[src/rtl/ccc_cfg_sequencer.sv]
// Reconfigures CCC output path B or C: bypass, load div/mux codes, wait for stable lock, release.
// Define CCC_SEQ_TIMEOUT_EN to add the LOCK_TIMEOUT abort that reverts the path's previous codes.
module ccc_cfg_sequencer #(
  parameter int unsigned GUARD_CYC    = 4,
  parameter int unsigned SETTLE_CYC   = 16,
  parameter int unsigned LOCK_TIMEOUT = 1024
) (
  input  logic       PCLK,
  input  logic       PRESET,
  input  logic       cfg_req,
  input  logic       cfg_sel,
  input  logic [4:0] cfg_div,
  input  logic [2:0] cfg_mux,
  input  logic       LOCK,
  output logic       busy,
  output logic       cfg_ack,
  output logic       cfg_err,
  output logic [4:0] OBDIV,
  output logic [4:0] OCDIV,
  output logic [2:0] OBMUX,
  output logic [2:0] OCMUX,
  output logic       BYPASSB,
  output logic       BYPASSC
);

  localparam int unsigned DIV_W  = 5;
  localparam int unsigned MUX_W  = 3;
  localparam int unsigned GCNT_W = $clog2(GUARD_CYC + 1);
  localparam int unsigned SCNT_W = $clog2(SETTLE_CYC + 1);
  localparam logic [DIV_W-1:0] DIV_RST = 5'b00011;
  localparam logic [MUX_W-1:0] MUX_RSV = 3'd5;

  generate
    if (GUARD_CYC < 1 || SETTLE_CYC < 1 || LOCK_TIMEOUT < 2) begin : g_bad_param
      $error("ccc_cfg_sequencer: illegal parameter value");
    end
  endgenerate

  typedef enum logic [2:0] {
    S_IDLE, S_BYPASS, S_APPLY, S_WAIT_LOCK, S_RELEASE, S_DONE, S_ERR
  } state_t;

  state_t             r_state, w_state;
  logic [GCNT_W-1:0]  r_gcnt, w_gcnt;
  logic [SCNT_W-1:0]  r_settle, w_settle, w_settle_inc;
  logic               r_err_flag, w_err_flag;
  logic               r_sel, w_sel;
  logic [DIV_W-1:0]   r_div, w_div;
  logic [MUX_W-1:0]   r_mux, w_mux;
  logic [DIV_W-1:0]   r_obdiv, w_obdiv, r_ocdiv, w_ocdiv;
  logic [MUX_W-1:0]   r_obmux, w_obmux, r_ocmux, w_ocmux;
  logic               r_bypassb, w_bypassb, r_bypassc, w_bypassc;
  logic               r_busy, w_busy, r_ack, w_ack, r_err, w_err;
  logic               r_lock_meta, r_lock_s;
  logic               w_settle_done;
`ifdef CCC_SEQ_TIMEOUT_EN
  localparam int unsigned TMO_W = $clog2(LOCK_TIMEOUT + 1);
  logic [TMO_W-1:0]   r_tmo, w_tmo, w_tmo_inc;
  logic [DIV_W-1:0]   r_rev_div, w_rev_div;
  logic [MUX_W-1:0]   r_rev_mux, w_rev_mux;
  logic               w_tmo_done;
`endif

  // LOCK is asynchronous to PCLK; only r_lock_s is used downstream
  always_ff @(posedge PCLK or posedge PRESET) begin
    if (PRESET) begin
      r_lock_meta <= 1'b0;
      r_lock_s    <= 1'b0;
    end else begin
      r_lock_meta <= LOCK;
      r_lock_s    <= r_lock_meta;
    end
  end

  always_ff @(posedge PCLK or posedge PRESET) begin
    if (PRESET) begin
      r_state    <= S_IDLE;
      r_gcnt     <= '0;
      r_settle   <= '0;
      r_err_flag <= 1'b0;
      r_sel      <= 1'b0;
      r_div      <= '0;
      r_mux      <= '0;
      r_obdiv    <= DIV_RST;
      r_ocdiv    <= DIV_RST;
      r_obmux    <= '0;
      r_ocmux    <= '0;
      r_bypassb  <= 1'b1;
      r_bypassc  <= 1'b1;
      r_busy     <= 1'b0;
      r_ack      <= 1'b0;
      r_err      <= 1'b0;
`ifdef CCC_SEQ_TIMEOUT_EN
      r_tmo      <= '0;
      r_rev_div  <= '0;
      r_rev_mux  <= '0;
`endif
    end else begin
      r_state    <= w_state;
      r_gcnt     <= w_gcnt;
      r_settle   <= w_settle;
      r_err_flag <= w_err_flag;
      r_sel      <= w_sel;
      r_div      <= w_div;
      r_mux      <= w_mux;
      r_obdiv    <= w_obdiv;
      r_ocdiv    <= w_ocdiv;
      r_obmux    <= w_obmux;
      r_ocmux    <= w_ocmux;
      r_bypassb  <= w_bypassb;
      r_bypassc  <= w_bypassc;
      r_busy     <= w_busy;
      r_ack      <= w_ack;
      r_err      <= w_err;
`ifdef CCC_SEQ_TIMEOUT_EN
      r_tmo      <= w_tmo;
      r_rev_div  <= w_rev_div;
      r_rev_mux  <= w_rev_mux;
`endif
    end
  end

  assign w_settle_inc  = r_settle + SCNT_W'(1);
  assign w_settle_done = r_lock_s && (w_settle_inc == SCNT_W'(SETTLE_CYC));
`ifdef CCC_SEQ_TIMEOUT_EN
  assign w_tmo_inc  = r_tmo + TMO_W'(1);
  assign w_tmo_done = (w_tmo_inc == TMO_W'(LOCK_TIMEOUT));
`endif

  // Outputs are registered off the next state, so they change on the transition edge
  always_comb begin
    w_state    = r_state;
    w_gcnt     = r_gcnt;
    w_settle   = r_settle;
    w_err_flag = r_err_flag;
    w_sel      = r_sel;
    w_div      = r_div;
    w_mux      = r_mux;
    w_obdiv    = r_obdiv;
    w_ocdiv    = r_ocdiv;
    w_obmux    = r_obmux;
    w_ocmux    = r_ocmux;
    w_bypassb  = r_bypassb;
    w_bypassc  = r_bypassc;
`ifdef CCC_SEQ_TIMEOUT_EN
    w_tmo      = r_tmo;
    w_rev_div  = r_rev_div;
    w_rev_mux  = r_rev_mux;
`endif
    unique case (r_state)
      S_IDLE: begin
        if (cfg_req) begin
          if (cfg_mux >= MUX_RSV) begin
            w_state = S_ERR;
          end else begin
            w_state    = S_BYPASS;
            w_gcnt     = '0;
            w_err_flag = 1'b0;
            w_sel      = cfg_sel;
            w_div      = cfg_div;
            w_mux      = cfg_mux;
            if (cfg_sel) begin
              w_bypassc = 1'b1;
`ifdef CCC_SEQ_TIMEOUT_EN
              w_rev_div = r_ocdiv;
              w_rev_mux = r_ocmux;
`endif
            end else begin
              w_bypassb = 1'b1;
`ifdef CCC_SEQ_TIMEOUT_EN
              w_rev_div = r_obdiv;
              w_rev_mux = r_obmux;
`endif
            end
          end
        end
      end
      S_BYPASS: begin
        if (r_gcnt == GCNT_W'(GUARD_CYC - 1)) begin
          w_gcnt  = '0;
          w_state = S_APPLY;
          if (r_sel) begin
            w_ocdiv = r_div;
            w_ocmux = r_mux;
          end else begin
            w_obdiv = r_div;
            w_obmux = r_mux;
          end
        end else begin
          w_gcnt = r_gcnt + GCNT_W'(1);
        end
      end
      S_APPLY: begin
        if (r_gcnt == GCNT_W'(GUARD_CYC - 1)) begin
          w_gcnt   = '0;
          w_settle = '0;
`ifdef CCC_SEQ_TIMEOUT_EN
          w_tmo    = '0;
`endif
          w_state  = S_WAIT_LOCK;
        end else begin
          w_gcnt = r_gcnt + GCNT_W'(1);
        end
      end
      S_WAIT_LOCK: begin
        w_settle = r_lock_s ? w_settle_inc : '0;
`ifdef CCC_SEQ_TIMEOUT_EN
        w_tmo    = w_tmo_inc;
`endif
        // Settle wins over timeout when both land on the same cycle
        if (w_settle_done) begin
          w_state = S_RELEASE;
          if (r_sel) w_bypassc = 1'b0;
          else       w_bypassb = 1'b0;
`ifdef CCC_SEQ_TIMEOUT_EN
        end else if (w_tmo_done) begin
          w_state    = S_RELEASE;
          w_err_flag = 1'b1;
          if (r_sel) begin
            w_ocdiv   = r_rev_div;
            w_ocmux   = r_rev_mux;
            w_bypassc = 1'b0;
          end else begin
            w_obdiv   = r_rev_div;
            w_obmux   = r_rev_mux;
            w_bypassb = 1'b0;
          end
`endif
        end
      end
      S_RELEASE: w_state = r_err_flag ? S_ERR : S_DONE;
      S_DONE:    w_state = S_IDLE;
      S_ERR:     w_state = S_IDLE;
      default:   w_state = S_IDLE;
    endcase
    w_busy = (w_state != S_IDLE);
    w_ack  = (w_state == S_DONE);
    w_err  = (w_state == S_ERR);
  end

  assign busy    = r_busy;
  assign cfg_ack = r_ack;
  assign cfg_err = r_err;
  assign OBDIV   = r_obdiv;
  assign OCDIV   = r_ocdiv;
  assign OBMUX   = r_obmux;
  assign OCMUX   = r_ocmux;
  assign BYPASSB = r_bypassb;
  assign BYPASSC = r_bypassc;

endmodule
[config.mk]
export PLATFORM = ihp-sg13g2
export DESIGN_NAME = ccc_cfg_sequencer
export DESIGN_NICKNAME = d
export VERILOG_FILES = /design/src/rtl/ccc_cfg_sequencer.sv
export SDC_FILE = /design/constraint.sdc
export NUM_CORES = 1
export LEC_CHECK = 0
export BUFFER_PORTS_ARGS = -buffer_cell sg13g2_buf_2
export CAP_MARGIN = 20
export CORE_UTILIZATION = 30
export CTS_BUF_LIST = sg13g2_buf_8
export DETAILED_ROUTE_END_ITERATION = 8
export GPL_ROUTABILITY_DRIVEN = 0
export SETUP_SLACK_MARGIN = 0.05
export SYNTH_ARGS = -nofsm -noshare
export SYNTH_HDL_FRONTEND = slang
export SYNTH_SLANG_ARGS = --single-unit
[constraint.sdc]
create_clock -name PCLK -period 1.3 [get_ports PCLK]
set_clock_uncertainty 0.1 [all_clocks]
set_input_delay 0.065 -clock PCLK [delete_from_list [all_inputs] [get_ports PCLK]]
set_output_delay 0.065 -clock PCLK [all_outputs]
set_load 0.01 [all_outputs]
# Yosys cells after proc, flatten, opt, wreduce, memory -nomap -nowiden
# Index checks and enable logic that the tools add are counted.
# word_totals
output_inout_bits	21
wordCells	77
reg_bits	43
# classes
n_lt_le_gt_ge	1
muxes	25
eq_ne	16
reduce_logical	14
bitwise	2
addsub	2
# op_table
operator	count
3-bit 2-to-1 mux	8
2-bit != test (second input constant)	8
3-bit one-hot mux with 5 select lines	1
3-bit AND reduction	4
6-bit AND reduction	2
1-bit 2-to-1 mux	10
5-bit 2-to-1 mux	2
5-bit one-hot mux with 2 select lines	1
3-bit by 2-bit == test with 1-bit output (second input constant)	3
3-bit == test (second input constant)	3
3-bit one-hot mux with 2 select lines	1
2-bit nonzero test	3
5-bit by 1-bit adder with 5-bit output (second input constant)	1
5-bit == test (second input constant)	1
1-bit one-hot mux with 2 select lines	2
3-bit by 1-bit adder with 3-bit output (second input constant)	1
3-bit by 1-bit == test with 1-bit output (second input constant)	1
3-bit >= comparator (second input constant)	1
3-bit logical NOT	1
3-bit nonzero test	1
1-bit NOT	2
2-bit AND reduction	1
2-bit OR reduction	1
1-bit logical AND	1

# Logic depth before layout (Yosys ltp)
# Gate-level depths: netlist of run 1.
# logic_depth
word_depth	6
mapped_depth	6
ltp_nobuf	4

# Worst setup path before layout of run 1
# Ideal clock, no wire load.
# synth_timing
path_type	flip-flop to flip-flop
startpoint	register r_state[0]
endpoint	register r_obdiv[2], in the netlist OBDIV[2]
arrival_ns	0.832
path_stages_with_launch	6
setup_ns	0.122
slack_ns	0.246
required_time_ns	1.078
path_cell_list	dfrbpq_1 > buf_2 > nand2b_1 > nor4_1 > buf_2 > mux2_1
# synth_between
elab_chain_len	2
# synth_lines
item	line_no	source
start, declared	43	state_t r_state, w_state;
start signal, assigned	99	r_state <= w_state;
3-bit by 1-bit == test with 1-bit output	150	unique case (r_state)
3-bit AND reduction (no source line)	n/a	
end signal, assigned	106	r_obdiv <= w_obdiv;
end, declared	50	logic [DIV_W-1:0] r_obdiv, w_obdiv, r_ocdiv, w_ocdiv;
# No other way between the ends.
# A chain may end at the register's enable or synchronous reset.

# Worst setup path after layout of run 1
# layout_timing
startpoint	input port cfg_mux[0]
endpoint	register r_busy, in the netlist busy
# layout_between
elab_chain_len	5
# layout_lines
item	line_no	source
start, declared	13	input logic [2:0] cfg_mux,
3-bit >= comparator	153	if (cfg_mux >= MUX_RSV) begin
3-bit 2-to-1 mux	153	
3-bit 2-to-1 mux	152	if (cfg_req) begin
3-bit one-hot mux with 5 select lines	150	
3-bit nonzero test	236	w_busy = (w_state != S_IDLE);
named net w_busy	53	logic r_busy, w_busy, r_ack, w_ack, r_err, w_err;
end signal, assigned	112	r_busy <= w_busy;
end, declared	53	
# The timed path passes the listed nets, and every way through them passes these cells.

==> results of run 1 <==
cell type report:
class	count	area [µm²]
fill	712	6990
sequential	43	2110
multi-input combinational	104	1200
timing repair buffer	69	699
clock buffer	9	212
inverter	16	87.1
clock inverter	5	27.2
worst paths after layout:
path                              from        end  cells after the start
setup / recovery            cfg_mux[0]       busy                      7
hold / removal                 cfg_req    cfg_err                      3
setup reg to reg            r_state[1]    BYPASSC                      5
hold reg to reg            r_lock_meta   r_lock_s                      0
max in group asynchronous       PRESET   OBMUX[2]                      4
min in group asynchronous       PRESET  r_gcnt[0]                      2
routing by layer:
metal   share of wire (%)  track usage (%)  routed length (µm)
Metal3                 45             7.22                2750
Metal5                  0                0                   0
Metal2                 53             10.2                3270
Metal4                2.0                0                 120
registers in the layout (all words and copies together), names as in the netlist:
| signal | flops |
|---|---|
| BYPASSB | 1 |
| BYPASSC | 1 |
| OBDIV | 5 |
| OBMUX | 3 |
| OCDIV | 5 |
| OCMUX | 3 |
| busy | 1 |
| cfg_ack | 1 |
| cfg_err | 1 |
| r_div | 5 |
| r_gcnt | 3 |
| r_lock_meta | 1 |
| r_lock_s | 1 |
| r_mux | 3 |
| r_sel | 1 |
| r_settle | 5 |
| r_state | 3 |
kinds of logic (layout without fill, tap and decap cells):
kind of cell | after synthesis | count (layout) | share of synthesized area (%)
compound gates | 33 | 33 | 9.20
xor+xnor | 2 | 2 | 0.837
buf+inv | 24 | 99 | 4.92
flops | 43 | 43 | 60.7
mux | 21 | 21 | 11.0
simple gates | 48 | 48 | 13.3
synthesized netlist by cell type (3+ instances only):
| cell | n | area share [%] |
|---|---|---|
| nor2b_1 | 3 | 0.78 |
| nor3_1 | 4 | 1.0 |
| dfrbpq_1 | 43 | 61 |
| nor4_1 | 4 | 1.3 |
| nor2_1 | 6 | 1.3 |
| mux2_1 | 20 | 10 |
| o21ai_1 | 17 | 4.4 |
| a21o_1 | 3 | 1.1 |
| nand3_1 | 5 | 1.3 |
| nand2_1 | 4 | 0.84 |
| inv_1 | 16 | 2.5 |
| a21oi_1 | 10 | 2.6 |
| nand4_1 | 3 | 0.94 |
| buf_2 | 5 | 1.3 |
| nand2b_1 | 9 | 2.4 |
per-stage QoR:
step / setup WS, ns / instance area, µm²
floorplan: 0.177 / 3470
global placement: 0.104 / 3840
detailed placement: 0.105 / 3840
CTS: 0.0515 / 4240
global route: 0.0112 / 4330
finish: 0.102 / 4330
timing repair:
item | 4_1_cts | 5_1_grt
hold buffers | 10 | 0
setup endpoints to repair | 0 | 14
setup buffers | 0 | 8
endpoints found under the hold margin | 11 | 0
resized for setup | 0 | 4
tightest hold or removal path, cell delays in order:
cell	delay (ns)
buf_2	0.09
inv_1	0.07
nor4_1	0.06
where the power goes:
part / switching [mW] / total, mW / internal, mW
logic: 0.558 / 1.17 / 0.615
clock network: 0.333 / 0.853 / 0.520
registers: 0.216 / 2.71 / 2.49
total: 1.11 / 4.74 / 3.63
==> run_results.csv, run 1 <==
group,metric,value,unit
yosys,synth_ff_type,"dfrbpq_1",
floorplan,dieWidth,143,µm
clock_tree,numCtsBuffers,9,
status,status,"complete, no violations",
timing,hold_viol_final,0,
timing,worst_pin_slew,0.252,ns
setup_path,reg2reg_slack,0.12,ns
clock_tree,cts_tree,"done",
setup_path,crit_arrival,1.13,ns
placement,portBuffers,33,
setup_path,crit_fanout,5,
clock_tree,clock_latency,0.17,ns
layout,fin_nets,256,
routing,ant_nets,0,
routing,dr.pass1.iters,4,
pwr,leakage,461,nW
layout,antenna_cells,0,
clock_tree,cts-root-buf,"buf_8",
clock_tree,cts_sinks,43,
floorplan,taps,0,
global_route,grt-ovfl-total,0,
timing,setup-violations-final,0,
setup_path,crit_family,"buffers and inverters",
floorplan,ios,34,
routing,wire_per_inst,25.0,µm
floorplan,die_h,143,µm
setup_path,end_kind,"register",
yosys,synth_nets,184,
global_route,grt_max_degree,9,
global_route,antenna_found_initial,0,
clock_tree,clk_path_buf_depth,2,
global_route,gr-usage-all-layers,4.27,%
yosys,ys_warn_count,1,
layout,utilization,38.3,%
setup_path,critPathSlowestCell,"dlygate4sd3_1",
global_route,first_global_vias,1487,
yosys,synth_cell_type_count,28,
setup_path,start_kind,"input pin",
routing,wirelength,6.14,mm
placement,place_inst,214,
timing,relSlewSlack,89.9,%
yosys,synth_cells,171,
timing,drv_fanout,0,
timing,period_share,92.2,%
pwr,power_density,1090,mW/mm²
floorplan,rows,28,
pwr,peakVddDrop,0.00753,V
setup_path,criticalPathCategory,"input pin to register",
timing,grt_setup_unrepaired,"no",
floorplan,die_area,0.0203,mm²
setup_path,cp_cell_sequence,"dlygate4sd3_1, buf_2, o21ai_1, buf_2, o21ai_1, a22oi_1, nand4_1",
yosys,synth-seq-cells,43,
yosys,ys_seq_area_share,60.7,%
layout,most-common-layout-cells,"dfrbpq_1 (43), buf_2 (37), inv_1 (21)",
setup_path,cpPeakStageDelay,0.36,ns
global_route,grt_pass1_wl,9.37,mm
timing,finalMaxSlewViolations,0,
layout,drive_above_1_share,21.1,%
layout,instances_no_fill,246,
setup_path,crit_buf_inv,3,
yosys,avgSynthCellArea,20.3,µm²
routing,post-route-drc-count,0,
timing,fmax,0.835,GHz
clock_tree,htree_levels,3,
placement,hpwl,4.55,mm
pwr,p_total,4.74,mW
layout,final_common_cell,"dfrbpq_1",
worst_hold_path,hold_class,"input pin to register",
routing,drt_iter0_markers,43,
yosys,netlist_area,0.00347,mm²
timing,setup_tns,0,ns
timing,period_needed,1.20,ns
run,maxCapViolCount,0,
clock_tree,clkTransAtPathRegs,0.03,ns
routing,via_per_inst,5.95,
layout,area_growth,24.9,%
floorplan,coreArea,0.0113,mm²
setup_path,required,1.24,ns
routing,vias,1463,
timing,whs,0.0495,ns
floorplan,initial_core_util,30.6,%
No activity file was read; power rests on OpenSTA's default activity.
==> run 2: changes to the inputs <==
--- a/config.mk
+++ b/config.mk
@@ -7,10 +7,11 @@
 export LEC_CHECK = 0
 export BUFFER_PORTS_ARGS = -buffer_cell sg13g2_buf_2
 export CAP_MARGIN = 20
-export CORE_UTILIZATION = 30
+export CORE_UTILIZATION = 45
 export CTS_BUF_LIST = sg13g2_buf_8
 export DETAILED_ROUTE_END_ITERATION = 8
 export GPL_ROUTABILITY_DRIVEN = 0
+export PLACE_DENSITY = 0.68
 export SETUP_SLACK_MARGIN = 0.05
 export SYNTH_ARGS = -nofsm -noshare
 export SYNTH_HDL_FRONTEND = slang
==> run 2 against run 1 <==
Net effect: worst setup slack improved by 0.0079 ns; power rose by 0.35%; hold slack improved by 0.0063 ns; critical path type unchanged; die area down 26%; largest cell class unchanged; first-iteration DRC count grew to 2.7 times the previous value; flip-flop and latch count stayed put; core utilization up 20 points; via count is the same.
==> run_results.csv, run 2 (synthesis results as in run 1) <==
group,metric,value,unit
timing,hold_viol_final,0,
routing,wirelength,6.27,mm
worst_hold_path,min-delay-start,"cfg_req",
pwr,clock_power_share,18.1,%
placement,hpwl,4.62,mm
setup_path,criticalPathCategory,"input pin to register",
setup_path,cp_cell_sequence,"dlygate4sd3_1, buf_2, o21ai_1, buf_1, o21ai_1, a22oi_1, nand4_1",
timing,setup-violations-final,0,
setup_path,crit_buf_inv,3,
pwr,power_density,1120,mW/mm²
timing,setup_tns,0,ns
timing,final.setup.worst_slack,0.110,ns
floorplan,coreArea,0.00726,mm²
setup_path,worst_r2r_startpoint,"r_state[0]",
pwr,leakage,220,nW
layout,area_growth,22.8,%
pwr,peakVddDrop,0.00691,V
global_route,first_global_vias,1555,
timing,finalMaxSlewViolations,0,
global_route,antenna_found_initial,0,
layout,fillers,361,
timing,grt_setup_unrepaired,"no",
clock_tree,htree_levels,3,
status,status,"complete, no violations",
clock_tree,clock_latency,0.17,ns
setup_path,crit_arrival,1.13,ns
setup_path,cp.depth,7,
layout,final_common_cell,"dfrbpq_1",
routing,post-route-drc-count,0,
placement,portBuffers,33,
setup_path,critPathSlowestCell,"dlygate4sd3_1",
routing,ant_nets,0,
layout,instances_no_fill,239,
setup_path,crit_top_cell,"o21ai_1",
timing,fmax,0.840,GHz
routing,wire_per_inst,26.3,µm
global_route,grt-ovfl-total,0,
setup_path,end_kind,"register",
clock_tree,clk_path_buf_depth,2,
floorplan,taps,0,
global_route,grt_pass1_wl,9.96,mm
pwr,p_int,3.61,mW
pwr,swShare,24.0,%
floorplan,dieWidth,123,µm
routing,wl_metal3,2.79,mm
setup_path,crit_family,"buffers and inverters",
timing,period_share,91.6,%
routing,dr.pass1.iters,4,
placement,dp_slack,0.127,ns
global_route,gr-usage-all-layers,5.89,%
routing,drt_iter0_markers,118,
routing,highest_layer,"Metal4",
pwr,combPwrFrac,24.7,%
layout,multi_input_area,0.00120,mm²
routing,dr_wl_metal4,113,µm
timing,drv_fanout,0,
floorplan,die_h,123,µm
floorplan,rows,22,
setup_path,required,1.24,ns
routing,via_per_inst,6.12,
clock_tree,numCtsBuffers,9,
routing,wl_metal2,3.37,mm
layout,regArea,0.00211,mm²
pwr,p_seq_share,57.2,%
setup_path,cpPeakStageDelay,0.37,ns
timing,period_needed,1.19,ns
clock_tree,cts_sinks,43,
setup_path,r2r.worst_path.cells,4,
setup_path,start_kind,"input pin",
layout,antenna_cells,0,
setup_path,rr_endpoint,"OCDIV[2]",
run,maxCapViolCount,0,
clock_tree,postCtsSetupBuffers,0,
layout,drive_above_1_share,20.9,%
timing,relSlewSlack,91.0,%
floorplan,ios,34,
layout,fin_nets,249,
layout,most-common-layout-cells,"dfrbpq_1 (43), buf_2 (37), inv_1 (21)",
clock_tree,cts-root-buf,"buf_8",
worst_hold_path,min_path_cells,3,
worst_hold_path,hold_class,"input pin to register",
placement,place_inst,215,
worst_hold_path,min_to,"cfg_err",
setup_path,crit_fanout,6,
clock_tree,clkTransAtPathRegs,0.03,ns
global_route,grt_max_degree,9,
pwr,p_total,4.75,mW
floorplan,die_area,0.0151,mm²
clock_tree,cts_tree,"done",
routing,vias,1463,
timing,worst_pin_slew,0.224,ns
pwr,p_switching,1.14,mW
setup_path,reg2reg_slack,0.12,ns
floorplan,initial_core_util,47.8,%
==> run 2: power groups by stage <==
stage	Clock, mW	Sequential, mW	Combinational, mW
5_1_grt	0.935	2.77	1.29
4_1_cts	0.878	2.72	1.18
6_report	0.862	2.72	1.17
3_3_place_gp	0	2.72	1.12
2_1_floorplan	0	2.69	0.763
3_5_place_dp	0	2.73	1.14
==> run 2: worst max path at each step <==
| stage | start | endpoint | slack (ns) |
|---|---|---|---|
| 3_3_place_gp | r_state[0] | BYPASSC | 0.12 |
| 5_1_grt | r_state[0] | r_settle[3] | 0.04 |
| 4_1_cts | r_gcnt[0] | OBDIV[3] | 0.11 |
| 6_report | cfg_mux[1] | busy | 0.11 |
| 2_1_floorplan | PRESET | BYPASSB | 0.18 |
| 3_5_place_dp | r_gcnt[0] | OBDIV[3] | 0.13 |
==> run 2: worst register-to-register path, stage by stage (launching register included) <==
cell and delay, ns:
dfrbpq_1 0.26, nand2b_1 0.11, nor4_1 0.20, buf_1 0.20, mux2_1 0.19
==> run 2: cell type report <==
cell class,instances,area share [%]
flip-flops and latches,43,49.4
multi-input cells,104,28.2
repair buffers,62,14.7
clock buffers,9,4.98
inverters,16,2.04
clock inverters,5,0.639
==> run 2: routing by layer <==
layer | up-vias | track usage [%]
Metal4 | 0 | 0
Metal2 | 673 | 14.8
Metal3 | 27 | 9.42
Metal5 | - | 0
Metal1 | 763 | -
==> run 2: stage by stage <==
stage,hold slack [ns],instance area [µm²],util (%)
after global placement,0.0562,3840,52.9
final,0.0558,4260,58.6
after floorplan,-0.00277,3470,-
after detailed placement,0.0577,3840,52.9
after CTS,0.0481,4250,58.4
after global routing,0.0775,4260,58.6
==> run 2: what timing repair did <==
action,4_1_cts,5_1_grt
gates resized for setup,0,3
endpoints found under the setup margin,0,6
hold buffers,10,0
endpoints found under the hold margin,11,0
